<file path="src/rtl/cpu_pkg.sv">
// Shared opcode values, sequencer step encoding, instruction classes and the
// control-word layout used by the control sequencer.
package cpu_pkg;

  localparam logic [4:0] OP_LD   = 5'd0;
  localparam logic [4:0] OP_LDI  = 5'd1;
  localparam logic [4:0] OP_ST   = 5'd2;
  localparam logic [4:0] OP_ADD  = 5'd3;
  localparam logic [4:0] OP_SUB  = 5'd4;
  localparam logic [4:0] OP_AND  = 5'd5;
  localparam logic [4:0] OP_OR   = 5'd6;
  localparam logic [4:0] OP_SHR  = 5'd7;
  localparam logic [4:0] OP_SHRA = 5'd8;
  localparam logic [4:0] OP_SHL  = 5'd9;
  localparam logic [4:0] OP_ROR  = 5'd10;
  localparam logic [4:0] OP_ROL  = 5'd11;
  localparam logic [4:0] OP_ADDI = 5'd12;
  localparam logic [4:0] OP_ANDI = 5'd13;
  localparam logic [4:0] OP_ORI  = 5'd14;
  localparam logic [4:0] OP_MUL  = 5'd15;
  localparam logic [4:0] OP_DIV  = 5'd16;
  localparam logic [4:0] OP_NEG  = 5'd17;
  localparam logic [4:0] OP_NOT  = 5'd18;
  localparam logic [4:0] OP_BR   = 5'd19;
  localparam logic [4:0] OP_JR   = 5'd20;
  localparam logic [4:0] OP_JAL  = 5'd21;
  localparam logic [4:0] OP_IN   = 5'd22;
  localparam logic [4:0] OP_OUT  = 5'd23;
  localparam logic [4:0] OP_MFHI = 5'd24;
  localparam logic [4:0] OP_MFLO = 5'd25;
  localparam logic [4:0] OP_NOP  = 5'd26;
  localparam logic [4:0] OP_HALT = 5'd27;

  typedef enum logic [3:0] {
    StIdle, StT0, StT1, StT2, StT3, StT4, StT5, StT6, StT7, StHalt
  } step_e;

  typedef enum logic [3:0] {
    CLS_ALU_R, CLS_ALU_I, CLS_MULDIV, CLS_UNARY, CLS_LDST, CLS_BR,
    CLS_JR, CLS_JAL, CLS_IO, CLS_MFX, CLS_NOP, CLS_HALT
  } cls_e;

  typedef struct packed {
    logic [4:0] alu_op;
    logic pc_out, pc_in, incpc, mar_in, mdr_in, mdr_out, read, write;
    logic ir_in, y_in, z_in, zlo_out, zhi_out, hi_in, lo_in, hi_out;
    logic lo_out, gra, grb, grc, r_in, r_out, ba_out, c_out;
    logic con_in, link_in, inport_out, outport_in;
  } ctrl_t;

endpackage

</file>
<file path="src/rtl/cu_class_decode.sv">
// Combinational opcode-to-instruction-class decoder; unassigned opcodes
// fall into the no-operation class.
module cu_class_decode
  import cpu_pkg::*;
(
  input  logic [4:0] opcode_i,
  output logic [3:0] cls_o
);

  always_comb begin
    cls_o = CLS_NOP;
    case (opcode_i)
      OP_ADD, OP_SUB, OP_AND, OP_OR, OP_SHR,
      OP_SHRA, OP_SHL, OP_ROR, OP_ROL:    cls_o = CLS_ALU_R;
      OP_ADDI, OP_ANDI, OP_ORI:           cls_o = CLS_ALU_I;
      OP_MUL, OP_DIV:                     cls_o = CLS_MULDIV;
      OP_NEG, OP_NOT:                     cls_o = CLS_UNARY;
      OP_LD, OP_LDI, OP_ST:               cls_o = CLS_LDST;
      OP_BR:                              cls_o = CLS_BR;
      OP_JR:                              cls_o = CLS_JR;
      OP_JAL:                             cls_o = CLS_JAL;
      OP_IN, OP_OUT:                      cls_o = CLS_IO;
      OP_MFHI, OP_MFLO:                   cls_o = CLS_MFX;
      OP_HALT:                            cls_o = CLS_HALT;
      default:                            cls_o = CLS_NOP;
    endcase
  end

endmodule

</file>
<file path="src/rtl/control_sequencer.sv">
// Multi-cycle control unit: fetch T0-T2, per-class execute T3-T7, then back to
// fetch. All strobes are a Moore decode of (step, opcode); br T6 also uses con_ff.
module control_sequencer
  import cpu_pkg::*;
(
  input  logic        clk_i,
  input  logic        clr_ni,
  input  logic [31:0] ir_i,
  input  logic        con_ff_i,
  output logic [4:0]  alu_op_o,
  output logic        pc_out_o, pc_in_o, incpc_o, mar_in_o, mdr_in_o, mdr_out_o,
  output logic        read_o, write_o, ir_in_o, y_in_o, z_in_o, zlo_out_o, zhi_out_o,
  output logic        hi_in_o, lo_in_o, hi_out_o, lo_out_o, gra_o, grb_o, grc_o,
  output logic        r_in_o, r_out_o, ba_out_o, c_out_o, con_in_o, link_in_o,
  output logic        inport_out_o, outport_in_o,
  output logic        run_o
);

  step_e       step_q, step_d;
  ctrl_t       c;
  logic        last;
  logic [3:0]  cls_raw;
  cls_e        cls;
  logic [4:0]  opcode;
  logic        unused_ir;

  assign opcode    = ir_i[31:27];
  assign unused_ir = ^ir_i[26:0];
  assign cls       = cls_e'(cls_raw);

  cu_class_decode u_class_decode (
    .opcode_i (opcode),
    .cls_o    (cls_raw)
  );

  always_ff @(posedge clk_i or negedge clr_ni) begin
    if (!clr_ni) step_q <= StIdle;
    else         step_q <= step_d;
  end

  always_comb begin
    c    = '0;
    last = 1'b0;
    case (step_q)
      StT0: begin
        c.pc_out = 1'b1; c.mar_in = 1'b1; c.incpc = 1'b1; c.z_in = 1'b1; c.alu_op = OP_ADD;
      end
      StT1: begin c.zlo_out = 1'b1; c.pc_in = 1'b1; c.read = 1'b1; c.mdr_in = 1'b1; end
      StT2: begin c.mdr_out = 1'b1; c.ir_in = 1'b1; end
      StT3, StT4, StT5, StT6, StT7: begin
        case (cls)
          CLS_ALU_R, CLS_ALU_I: case (step_q)
            StT3: begin c.grb = 1'b1; c.r_out = 1'b1; c.y_in = 1'b1; end
            StT4: begin
              c.z_in = 1'b1; c.alu_op = opcode;
              if (cls == CLS_ALU_I) c.c_out = 1'b1;
              else begin c.grc = 1'b1; c.r_out = 1'b1; end
            end
            StT5: begin c.zlo_out = 1'b1; c.gra = 1'b1; c.r_in = 1'b1; last = 1'b1; end
            default: ;
          endcase
          CLS_MULDIV: case (step_q)
            StT3: begin c.gra = 1'b1; c.r_out = 1'b1; c.y_in = 1'b1; end
            StT4: begin c.grb = 1'b1; c.r_out = 1'b1; c.z_in = 1'b1; c.alu_op = opcode; end
            StT5: begin c.zlo_out = 1'b1; c.lo_in = 1'b1; end
            StT6: begin c.zhi_out = 1'b1; c.hi_in = 1'b1; last = 1'b1; end
            default: ;
          endcase
          CLS_UNARY: case (step_q)
            StT3: begin c.grb = 1'b1; c.r_out = 1'b1; c.z_in = 1'b1; c.alu_op = opcode; end
            StT4: begin c.zlo_out = 1'b1; c.gra = 1'b1; c.r_in = 1'b1; last = 1'b1; end
            default: ;
          endcase
          CLS_LDST: case (step_q)
            StT3: begin c.grb = 1'b1; c.ba_out = 1'b1; c.y_in = 1'b1; end
            StT4: begin c.c_out = 1'b1; c.z_in = 1'b1; c.alu_op = OP_ADD; end
            StT5: begin
              c.zlo_out = 1'b1;
              if (opcode == OP_LDI) begin c.gra = 1'b1; c.r_in = 1'b1; last = 1'b1; end
              else c.mar_in = 1'b1;
            end
            StT6: begin
              c.mdr_in = 1'b1;
              if (opcode == OP_ST) begin c.gra = 1'b1; c.r_out = 1'b1; end
              else c.read = 1'b1;
            end
            StT7: begin
              last = 1'b1;
              if (opcode == OP_ST) c.write = 1'b1;
              else begin c.mdr_out = 1'b1; c.gra = 1'b1; c.r_in = 1'b1; end
            end
            default: ;
          endcase
          CLS_BR: case (step_q)
            StT3: begin c.gra = 1'b1; c.r_out = 1'b1; c.con_in = 1'b1; end
            StT4: begin c.pc_out = 1'b1; c.y_in = 1'b1; end
            StT5: begin c.c_out = 1'b1; c.z_in = 1'b1; c.alu_op = OP_ADD; end
            StT6: begin c.zlo_out = 1'b1; c.pc_in = con_ff_i; last = 1'b1; end
            default: ;
          endcase
          CLS_JR: begin c.gra = 1'b1; c.r_out = 1'b1; c.pc_in = 1'b1; last = 1'b1; end
          CLS_JAL: case (step_q)
            StT3: begin c.pc_out = 1'b1; c.link_in = 1'b1; end
            StT4: begin c.gra = 1'b1; c.r_out = 1'b1; c.pc_in = 1'b1; last = 1'b1; end
            default: ;
          endcase
          CLS_IO: begin
            c.gra = 1'b1; last = 1'b1;
            if (opcode == OP_IN) begin c.inport_out = 1'b1; c.r_in = 1'b1; end
            else begin c.r_out = 1'b1; c.outport_in = 1'b1; end
          end
          CLS_MFX: begin
            c.gra = 1'b1; c.r_in = 1'b1; last = 1'b1;
            if (opcode == OP_MFHI) c.hi_out = 1'b1;
            else c.lo_out = 1'b1;
          end
          default: last = 1'b1;
        endcase
      end
      default: ;
    endcase

    step_d = step_q;
    case (step_q)
      StIdle: step_d = StT0;
      StHalt: step_d = StHalt;
      // T7 is the deepest step of any class, so it always closes the instruction
      StT7:   step_d = StT0;
      default: begin
        if (step_q == StT3 && cls == CLS_HALT) step_d = StHalt;
        else if (last)                         step_d = StT0;
        else                                   step_d = step_e'(step_q + 4'd1);
      end
    endcase
  end

  assign run_o        = (step_q != StIdle) && (step_q != StHalt);
  assign alu_op_o     = c.alu_op;
  assign pc_out_o     = c.pc_out;
  assign pc_in_o      = c.pc_in;
  assign incpc_o      = c.incpc;
  assign mar_in_o     = c.mar_in;
  assign mdr_in_o     = c.mdr_in;
  assign mdr_out_o    = c.mdr_out;
  assign read_o       = c.read;
  assign write_o      = c.write;
  assign ir_in_o      = c.ir_in;
  assign y_in_o       = c.y_in;
  assign z_in_o       = c.z_in;
  assign zlo_out_o    = c.zlo_out;
  assign zhi_out_o    = c.zhi_out;
  assign hi_in_o      = c.hi_in;
  assign lo_in_o      = c.lo_in;
  assign hi_out_o     = c.hi_out;
  assign lo_out_o     = c.lo_out;
  assign gra_o        = c.gra;
  assign grb_o        = c.grb;
  assign grc_o        = c.grc;
  assign r_in_o       = c.r_in;
  assign r_out_o      = c.r_out;
  assign ba_out_o     = c.ba_out;
  assign c_out_o      = c.c_out;
  assign con_in_o     = c.con_in;
  assign link_in_o    = c.link_in;
  assign inport_out_o = c.inport_out;
  assign outport_in_o = c.outport_in;

endmodule

</file>
<file path="config.mk">
export PLATFORM = asap7
export DESIGN_NAME = control_sequencer
export DESIGN_NICKNAME = d
export VERILOG_FILES = /design/src/rtl/cpu_pkg.sv /design/src/rtl/cu_class_decode.sv /design/src/rtl/control_sequencer.sv
export SDC_FILE = /design/constraint.sdc
export NUM_CORES = 1
export LEC_CHECK = 0
export BUFFER_PORTS_ARGS = -buffer_cell BUFx4_ASAP7_75t_R
export CAP_MARGIN = 15
export CORE_MARGIN = 1
export CORE_UTILIZATION = 46
export CORNER = WC
export DETAILED_ROUTE_END_ITERATION = 7
export PLACE_DENSITY = 0.75
export SLEW_MARGIN = 20
export SYNTH_ARGS = -nofsm -noshare
export SYNTH_HDL_FRONTEND = slang
export SYNTH_SLANG_ARGS = --single-unit
export TNS_END_PERCENT = 1
</file>
<file path="constraint.sdc">
# times in ps, capacitances in fF
create_clock -name clk_i -period 1040 [get_ports clk_i]
set_clock_uncertainty 5 [all_clocks]
set_input_delay 52 -clock clk_i [delete_from_list [all_inputs] [get_ports clk_i]]
set_output_delay 52 -clock clk_i [all_outputs]
set_load 3 [all_outputs]
</file>
==> results of run 1 <==
[power by group through the flow]
stage                 clock, W  sequential (W)  combinational, W
floorplan                    0      0.00000861         0.0000520
global placement             0       0.0000133         0.0000599
global route        0.00000381       0.0000138         0.0000626
detailed placement           0       0.0000134         0.0000603
CTS                 0.00000364       0.0000133         0.0000604
finish              0.00000364       0.0000134         0.0000603
[layout make-up]
class	count	area share
Multi-Input combinational cell	145	0.650
Tie cell	4	0.00751
Sequential cell	4	0.0651
Tap cell	46	0.0576
Timing Repair Buffer	42	0.183
Inverter	14	0.0275
Clock buffer	3	0.00939
[cell usage in the layout (no fill, tap or decap), types with 6 or more instances in the layout]
master    n
BUFx4    41
AO21x1   22
AND3x1   17
AND2x2   16
INVx1    13
OA211x2  12
NAND2x1  12
OA21x2   11
OR3x1     7
NOR2x1    6
OR2x2     6
AND4x1    6
[how the worst min path moves through the flow]
| stage | to | slack (ps) | cells past startpoint |
|---|---|---|---|
| after detailed placement | step_q[3] | 48 | 1 |
| after CTS | step_q[3] | 16 | 2 |
| after global routing | step_q[3] | 16 | 2 |
| after floorplan | step_q[0] | 19 | 0 |
| after global placement | step_q[3] | 48 | 1 |
| final | step_q[3] | 17 | 2 |
[stage by stage]
| step | area, um2 | cells | setup WS (ps) | hold WS (ps) |
|---|---|---|---|---|
| floorplan | 19.2 | 184 | 610 | 18.8 |
| global placement | 23.0 | 254 | 474 | 48.2 |
| detailed placement | 23.0 | 254 | 473 | 48.5 |
| CTS | 23.3 | 258 | 418 | 16.2 |
| global route | 23.3 | 258 | 394 | 16.4 |
| finish | 23.3 | 258 | 414 | 16.6 |
[per-layer routing]
layer	vias to the layer above	part of all wire	wire (um)
M1	724	-	-
M3	156	0.48	227
M5	0	0.032	15
M6	0	0	0
M7	-	0	0
M4	19	0.13	60
M2	955	0.36	171
[logic make-up after synthesis]
family                    share of synthesized area
other                                       0.00230
DFF                                          0.0797
buffers and inverters                         0.122
AOI/OAI and AO/OA                             0.365
xor gates and xnor gates                     0.0253
and+or+nand+nor                               0.406
[worst max-delay path, cell delays in order (launching register included)]
cell and delay (ps):
DFFASRHQNx1 157, INVx1 78, AND3x1 68, OA211x2 81, OA21x2 50, OR2x2 39, BUFx4 43
[timing repair]
item,4_1_cts,5_1_grt
setup buffers,0,0
gates resized for setup,0,0
hold buffers,1,0
hold endpoints to repair,4,0
==> impl_metrics.toml, run 1 <==
[route]
drt_wl_total_um = 476
drt-initial-drc-count = 64
antenna_left = 0
wl_per_cell_um = 1.84
vias = 1854
drc = 0
avgViaCountPerCell = 7.19
first_pass_iters = 4

[power_and_ir_drop]
switching_share = 0.477
power_switching_w = 0.0000369
comb_power_share = 0.779
clockPowerShare = 0.047
leakagePower_nw = 351
p_per_area_nw_per_um2 = 3320
peakVddDrop_v = 0.00141
p_int_w = 0.0000401
power_w = 0.0000774
pwr-share-seq = 0.174

[grt]
m2_usage = 0.193
grt_pass1_vias = 1648
grt_usage = 0.0811
grt_use_m3 = 0.158
grt_max_degree = 27
grt_util_m4 = 0.0240
grt_busiest_layer = "M2"
overflow = 0
grt_pass1_wl_um = 754

[final_layout]
multiInputGateArea_um2 = 15.1
fin_util = 0.589
largest_reg_flops = 4
area_delta_synth_final_pct = 22.5
fill_cells = 244
fin_nets = 249
largest_registers = "step_q: 4 flops"
regMostFlops = "step_q"
antenna_cells = 0
seq_area_um2 = 1.52
drive_gt1_frac = 0.486

[sta]
setup_violations = 0
rsz0062_at_grt = "no"
min_period_ps = 626
worst_slew_margin_rel = 0.396
tns_ps = 0
tightest_slew_ps = 193
post-route-period-util = 0.602
fmax_mhz = 1600
final_max_slew_viol_count = 0
finalHoldViolCount = 0

[logic_synthesis]
avgSynthCellArea_um2 = 0.105
syn_inst = 181
synth_common_cells = "AO21x1 (22), AND3x1 (17), AND2x2 (16)"
yosysSeqAreaShare = 0.0797
ys_ff_latch = 4
synth_cell_type_count = 36
yosys_warnings = 1
yosysTopAreaCell = "AO21x1"
synth_ff_type = "DFFASRHQNx1"
synthesis.area_um2 = 19.0
synth.most_common_cell = "AO21x1"
synth-async-reset-ratio = 1.00
yosysTopAreaCellShare = 0.101
synth_area_leaders = "AO21x1 (10%), DFFASRHQNx1 (8.0%), AND3x1 (7.8%), AND2x2 (7.4%), OA211x2 (7.4%)"

[floorplan]
fp-row-count = 23
ioPinCount = 69
design.core.area_um2 = 39.6
die_height_um = 8.43
die_area_um2 = 71.1
die_w_um = 8.43
start_util = 0.481

[setup_path]
start_kind = "flop"
reg2reg_from = "step_q[2]"
crit_required_ps = 983
crit_path_end = "z_in_o"
critPathLaunch = "step_q[2]"
crit_type = "flop to output pin"
r2r_slack_ps = 558
r2r_cells = 5
r2r-end = "step_q[3]"
worstSetupEndpointType = "output pin"
arrival_ps = 569
cp_max_fo = 15

[placed_design]
place.gp.congestion = 0.485
port_buffers = 41
dp_hpwl_um = 356

[status]
status = "complete, no violations"

[clock_network]
cts_root_buf = "BUFx2"
htree_levels = 1
clk_pin_slew_ps = 16
clk_latency_ps = 50
cts_made_buffers = 3
clk_path_buf_depth = 2
clkSinkCount = 4
cts_tree = "built"

[flow_run]
cap_violations = 0

[worst_hold_path]
hp-class = "input pin to asynchronous set/reset pin"
Power figures use the tool's default switching activity.
==> run 2: changes to the inputs <==
Settings changed: CORE_UTILIZATION 46 to 44.
Clock period 1040 ps to 530 ps, I/O delays scaled along.
==> run 2 against run 1 <==
  * Cell area grew 4.7%
  * Clock power grew 99%
  * Critical path depth grew 1
  * Hold slack is essentially flat
  * Final cell count grew 6.2%
  * Die area grew 3.4%
==> impl_metrics.toml, run 2 (same netlist as run 1, synthesis figures left out) <==
[status]
status = "complete, no violations"

[placed_design]
dp_hpwl_um = 372
port_buffers = 41
place.gp.congestion = 0.503

[route]
avgViaCountPerCell = 6.94
antenna_left = 0
wl_per_cell_um = 1.76
drt_wl_total_um = 483
first_pass_iters = 3
drc = 0
drt-initial-drc-count = 80
vias = 1902

[final_layout]
fill_cells = 283
regMostFlops = "step_q"
fin_util = 0.576
final_cell_mix = "BUFx4 (41), AO21x1 (22), AND3x1 (17), BUFx2 (17), AND2x2 (16)"
area_delta_synth_final_pct = 28.2
fin_nets = 263
antenna_cells = 0
largest_reg_flops = 4
largest_registers = "step_q: 4 flops"
drive_gt1_frac = 0.518
layout_commonest_cell = "BUFx4"

[setup_path]
critPathLaunch = "step_q[2]"
reg2reg_from = "step_q[2]"
start_kind = "flop"
arrival_ps = 484
cp_max_fo = 7
crit_required_ps = 499
worstSetupEndpointType = "output pin"
r2r_cells = 6
crit_type = "flop to output pin"

[floorplan]
start_util = 0.449
ioPinCount = 69
die_area_um2 = 73.5
design.core.area_um2 = 42.3
die_height_um = 8.58
fp-row-count = 24
die_w_um = 8.58

[grt]
grt_pass1_vias = 1695
grt_pass1_wl_um = 794
grt_usage = 0.0799
overflow = 0
grt_max_degree = 27

[sta]
hold-worst-slack_ps = 16.6
tns_ps = 0
min_period_ps = 515
finalHoldViolCount = 0
worst_slew_margin_rel = 0.691
fmax_mhz = 1940
tightest_slew_ps = 98.8
setup_violations = 0
rsz0062_at_grt = "no"
final_max_slew_viol_count = 0
post-route-period-util = 0.972

[clock_network]
cts_root_buf = "BUFx2"
clkSinkCount = 4
clk_path_buf_depth = 2
cts_resized = 0
clk_latency_ps = 51
cts_made_buffers = 3
clk_pin_slew_ps = 15
cts_tree = "built"
htree_levels = 1

[power_and_ir_drop]
p_per_area_nw_per_um2 = 6650
peakVddDrop_v = 0.00177
clockPowerShare = 0.045
comb_power_share = 0.850
power_switching_w = 0.0000753
p_int_w = 0.0000866
pwr-share-seq = 0.105
switching_share = 0.464
leakagePower_nw = 366

[worst_hold_path]
hp-class = "input pin to asynchronous set/reset pin"

[flow_run]
cap_violations = 0
[run 2: changes by cell type in the layout (fill, tap and decap cells not counted)]
cell / change
BUFx2: +13
BUFx3: +1
[run 2: worst max-delay path, stage by stage (launching register included)]
cell         delay, ps
DFFASRHQNx1        120
BUFx3               55
OR2x2               41
OR5x1               76
AO31x2              35
NAND2x1             20
OA31x2              44
BUFx4               39
[run 2: routing by layer]
layer | GRT usage | wire, um | vias up
M2 | 0.196 | 195 | 1006
M1 | - | - | 752
M4 | 0.0187 | 43 | 17
M5 | 0.0190 | 15 | 0
M7 | 0 | 0 | -
M3 | 0.151 | 229 | 127
M6 | 0 | 0 | 0
[run 2: timing repair]
item	in CTS	in global routing
hold buffers	2	0
endpoints found under the setup margin	0	6
hold endpoints to repair	4	0
setup buffers	0	3
[run 2: path summary, 6_finish.rpt]
kind                                  end  slack, ps
worst max-delay path                gra_o         15
worst min-delay path            step_q[1]         17
worst max register to register  step_q[2]        104
worst min register to register  step_q[1]        157
max in group asynchronous       step_q[0]        487
min in group clk_i              step_q[1]        108
[run 2: power groups by stage]
stage	logic, W	registers (W)	clock network [W]
global placement	0.000133	0.0000188	0
CTS	0.000134	0.0000187	0.00000704
global route	0.000144	0.0000174	0.00000784
finish	0.000138	0.0000171	0.00000723
floorplan	0.000102	0.0000169	0
detailed placement	0.000133	0.0000188	0
[run 2: through the flow]
stage	cells	setup WS (ps)	instance area, um2	power [W]
finish	274	14.8	24.4	0.000162
global route	274	5.07	24.4	0.000169
CTS	271	4.54	24.2	0.000160
detailed placement	266	59.9	23.8	0.000152
global placement	266	59.4	23.8	0.000151
floorplan	184	125	19.2	0.000119
[run 2: layout make-up]
| cell class | count | area, um2 | share of cell area |
|---|---|---|---|
| Tap cell | 48 | 1.40 | 0.0574 |
| Inverter | 14 | 0.642 | 0.0263 |
| Sequential cell | 4 | 1.52 | 0.0622 |
| Multi-Input combinational cell | 145 | 15.1 | 0.621 |
| Timing Repair Buffer | 56 | 5.29 | 0.217 |
| Tie cell | 4 | 0.175 | 0.00717 |
| Clock buffer | 3 | 0.219 | 0.00897 |
==> run 3: changes to the inputs <==
Settings changed: CORE_UTILIZATION 44 to 45, CTS_BUF_LIST set to BUFx8_ASAP7_75t_R, PLACE_DENSITY 0.75 to 0.77, REMOVE_ABC_BUFFERS set to 1.
==> run 3 against run 2 <==
  * Cell area down 0.18%
  * Die area is 1.7% lower
  * Flip-flop and latch count unchanged
  * Highest routed layer unchanged
==> impl_metrics.toml, run 3 (same netlist as run 1, synthesis figures left out) <==
[worst_hold_path]
hp-class = "input pin to asynchronous set/reset pin"

[clock_network]
htree_levels = 1
clk_latency_ps = 57
clk_path_buf_depth = 2
cts_root_buf = "BUFx8"
cts_tree = "built"
clk_pin_slew_ps = 13
cts_made_buffers = 3
clkSinkCount = 4

[setup_path]
critical-path-top-delay-family = "simple AND/OR/NAND/NOR gates"
worstSetupEndpointType = "output pin"
crit_required_ps = 499
cp_max_fo = 6
worstPathCellList = "BUFx2 -> OR2x2 -> OR5x1 -> AO31x2 -> NAND2x1 -> OA31x2 -> BUFx4"
arrival_ps = 484
crit_type = "flop to output pin"
cp_num_buf_inv = 2
cpMaxStageDelayCell = "DFFASRHQNx1"
slowest_delay_ps = 117
start_kind = "flop"

[status]
status = "complete, no violations"

[sta]
min_period_ps = 516
finalHoldViolCount = 0
rsz0062_at_grt = "no"
tns_ps = 0
tightest_slew_ps = 106
final_max_slew_viol_count = 0
hold-worst-slack_ps = 11.2
finalWorstSetupSlack_ps = 14.2
post-route-period-util = 0.973
fmax_mhz = 1940
worst_slew_margin_rel = 0.669
setup_violations = 0

[final_layout]
largest_reg_flops = 4
final_cell_mix = "BUFx4 (41), AO21x1 (22), AND3x1 (17)"
fin_util = 0.610
area_delta_synth_final_pct = 28.0
largest_registers = "step_q: 4 flops"
layout_commonest_cell = "BUFx4"
drive_gt1_frac = 0.509
fin_nets = 259
antenna_cells = 0
regMostFlops = "step_q"
fill_cells = 233

[placed_design]
dp_hpwl_um = 365
place.gp.congestion = 0.485
dp_slack_ps = 66.1
port_buffers = 41

[floorplan]
die_area_um2 = 72.3
die_height_um = 8.50
ioPinCount = 69
die_w_um = 8.50
design.core.area_um2 = 39.9
fp-row-count = 23
start_util = 0.477

[grt]
grt_pass1_wl_um = 782
overflow = 0
grt_pass1_vias = 1650
grt_max_degree = 27
grt_usage = 0.0850

[power_and_ir_drop]
leakagePower_nw = 369
power_w = 0.000170
p_per_area_nw_per_um2 = 6990
peakVddDrop_v = 0.00359

[route]
avgViaCountPerCell = 7.08
drt-initial-drc-count = 110
drt_wl_total_um = 486
drc = 0
antenna_left = 0
vias = 1898
wl_per_cell_um = 1.81
first_pass_iters = 3

[flow_run]
cap_violations = 0
run 3: worst reg2reg max path, stage by stage (launching register included):
cell         delay [ps]
DFFASRHQNx1         102
BUFx2                64
NAND2x1              40
OR5x1                43
AO31x2               36
AND4x2               62
OA211x2              45
run 3: area by class of cell:
cell class | instances | area (um2) | area share
Multi-Input combinational cell | 145 | 15.1 | 0.622
Timing Repair Buffer | 52 | 5.00 | 0.205
Sequential cell | 4 | 1.52 | 0.0623
Tap cell | 46 | 1.34 | 0.0551
Inverter | 14 | 0.642 | 0.0263
Clock buffer | 3 | 0.525 | 0.0216
Tie cell | 4 | 0.175 | 0.00719
run 3: layer usage:
layer  track usage  wire length (um)  vias to the layer above
M1               -                 -                      744
M2           0.201               165                      996
M3           0.170               235                      147
M4          0.0268                77                       11
M5          0.0125                 8                        0
M6               0                 0                        0
M7               0                 0                        -
run 3: final timing paths:
check	slack [ps]	cells past startpoint	startpoint	end
worst max-delay path	14	7	step_q[2]	gra_o
worst min-delay path	11	3	clr_ni	step_q[3]
worst max register to register	103	6	step_q[3]	step_q[2]
worst min register to register	146	3	step_q[0]	step_q[0]
max in group asynchronous	495	3	clr_ni	step_q[1]
min in group clk_i	102	4	ir_i[30]	step_q[3]
run 3: power breakdown:
group,switching (W),internal (W),total [W]
Combinational,0.0000688,0.0000675,0.000137
Sequential,0.00000343,0.0000121,0.0000155
Clock,0.00000322,0.0000149,0.0000181
run 3: stage by stage:
| step | area, um2 | instances |
|---|---|---|
| finish | 24.3 | 268 |
| detailed placement | 23.6 | 262 |
| CTS | 24.3 | 267 |
| global placement | 23.6 | 262 |
| floorplan | 17.5 | 167 |
| global route | 24.3 | 268 |
run 3: timing repair:
item,4_1_cts,5_1_grt
gates resized for setup,0,0
setup buffers,0,1
endpoints found under the hold margin,4,0
hold buffers,2,0
setup endpoints to repair,0,3
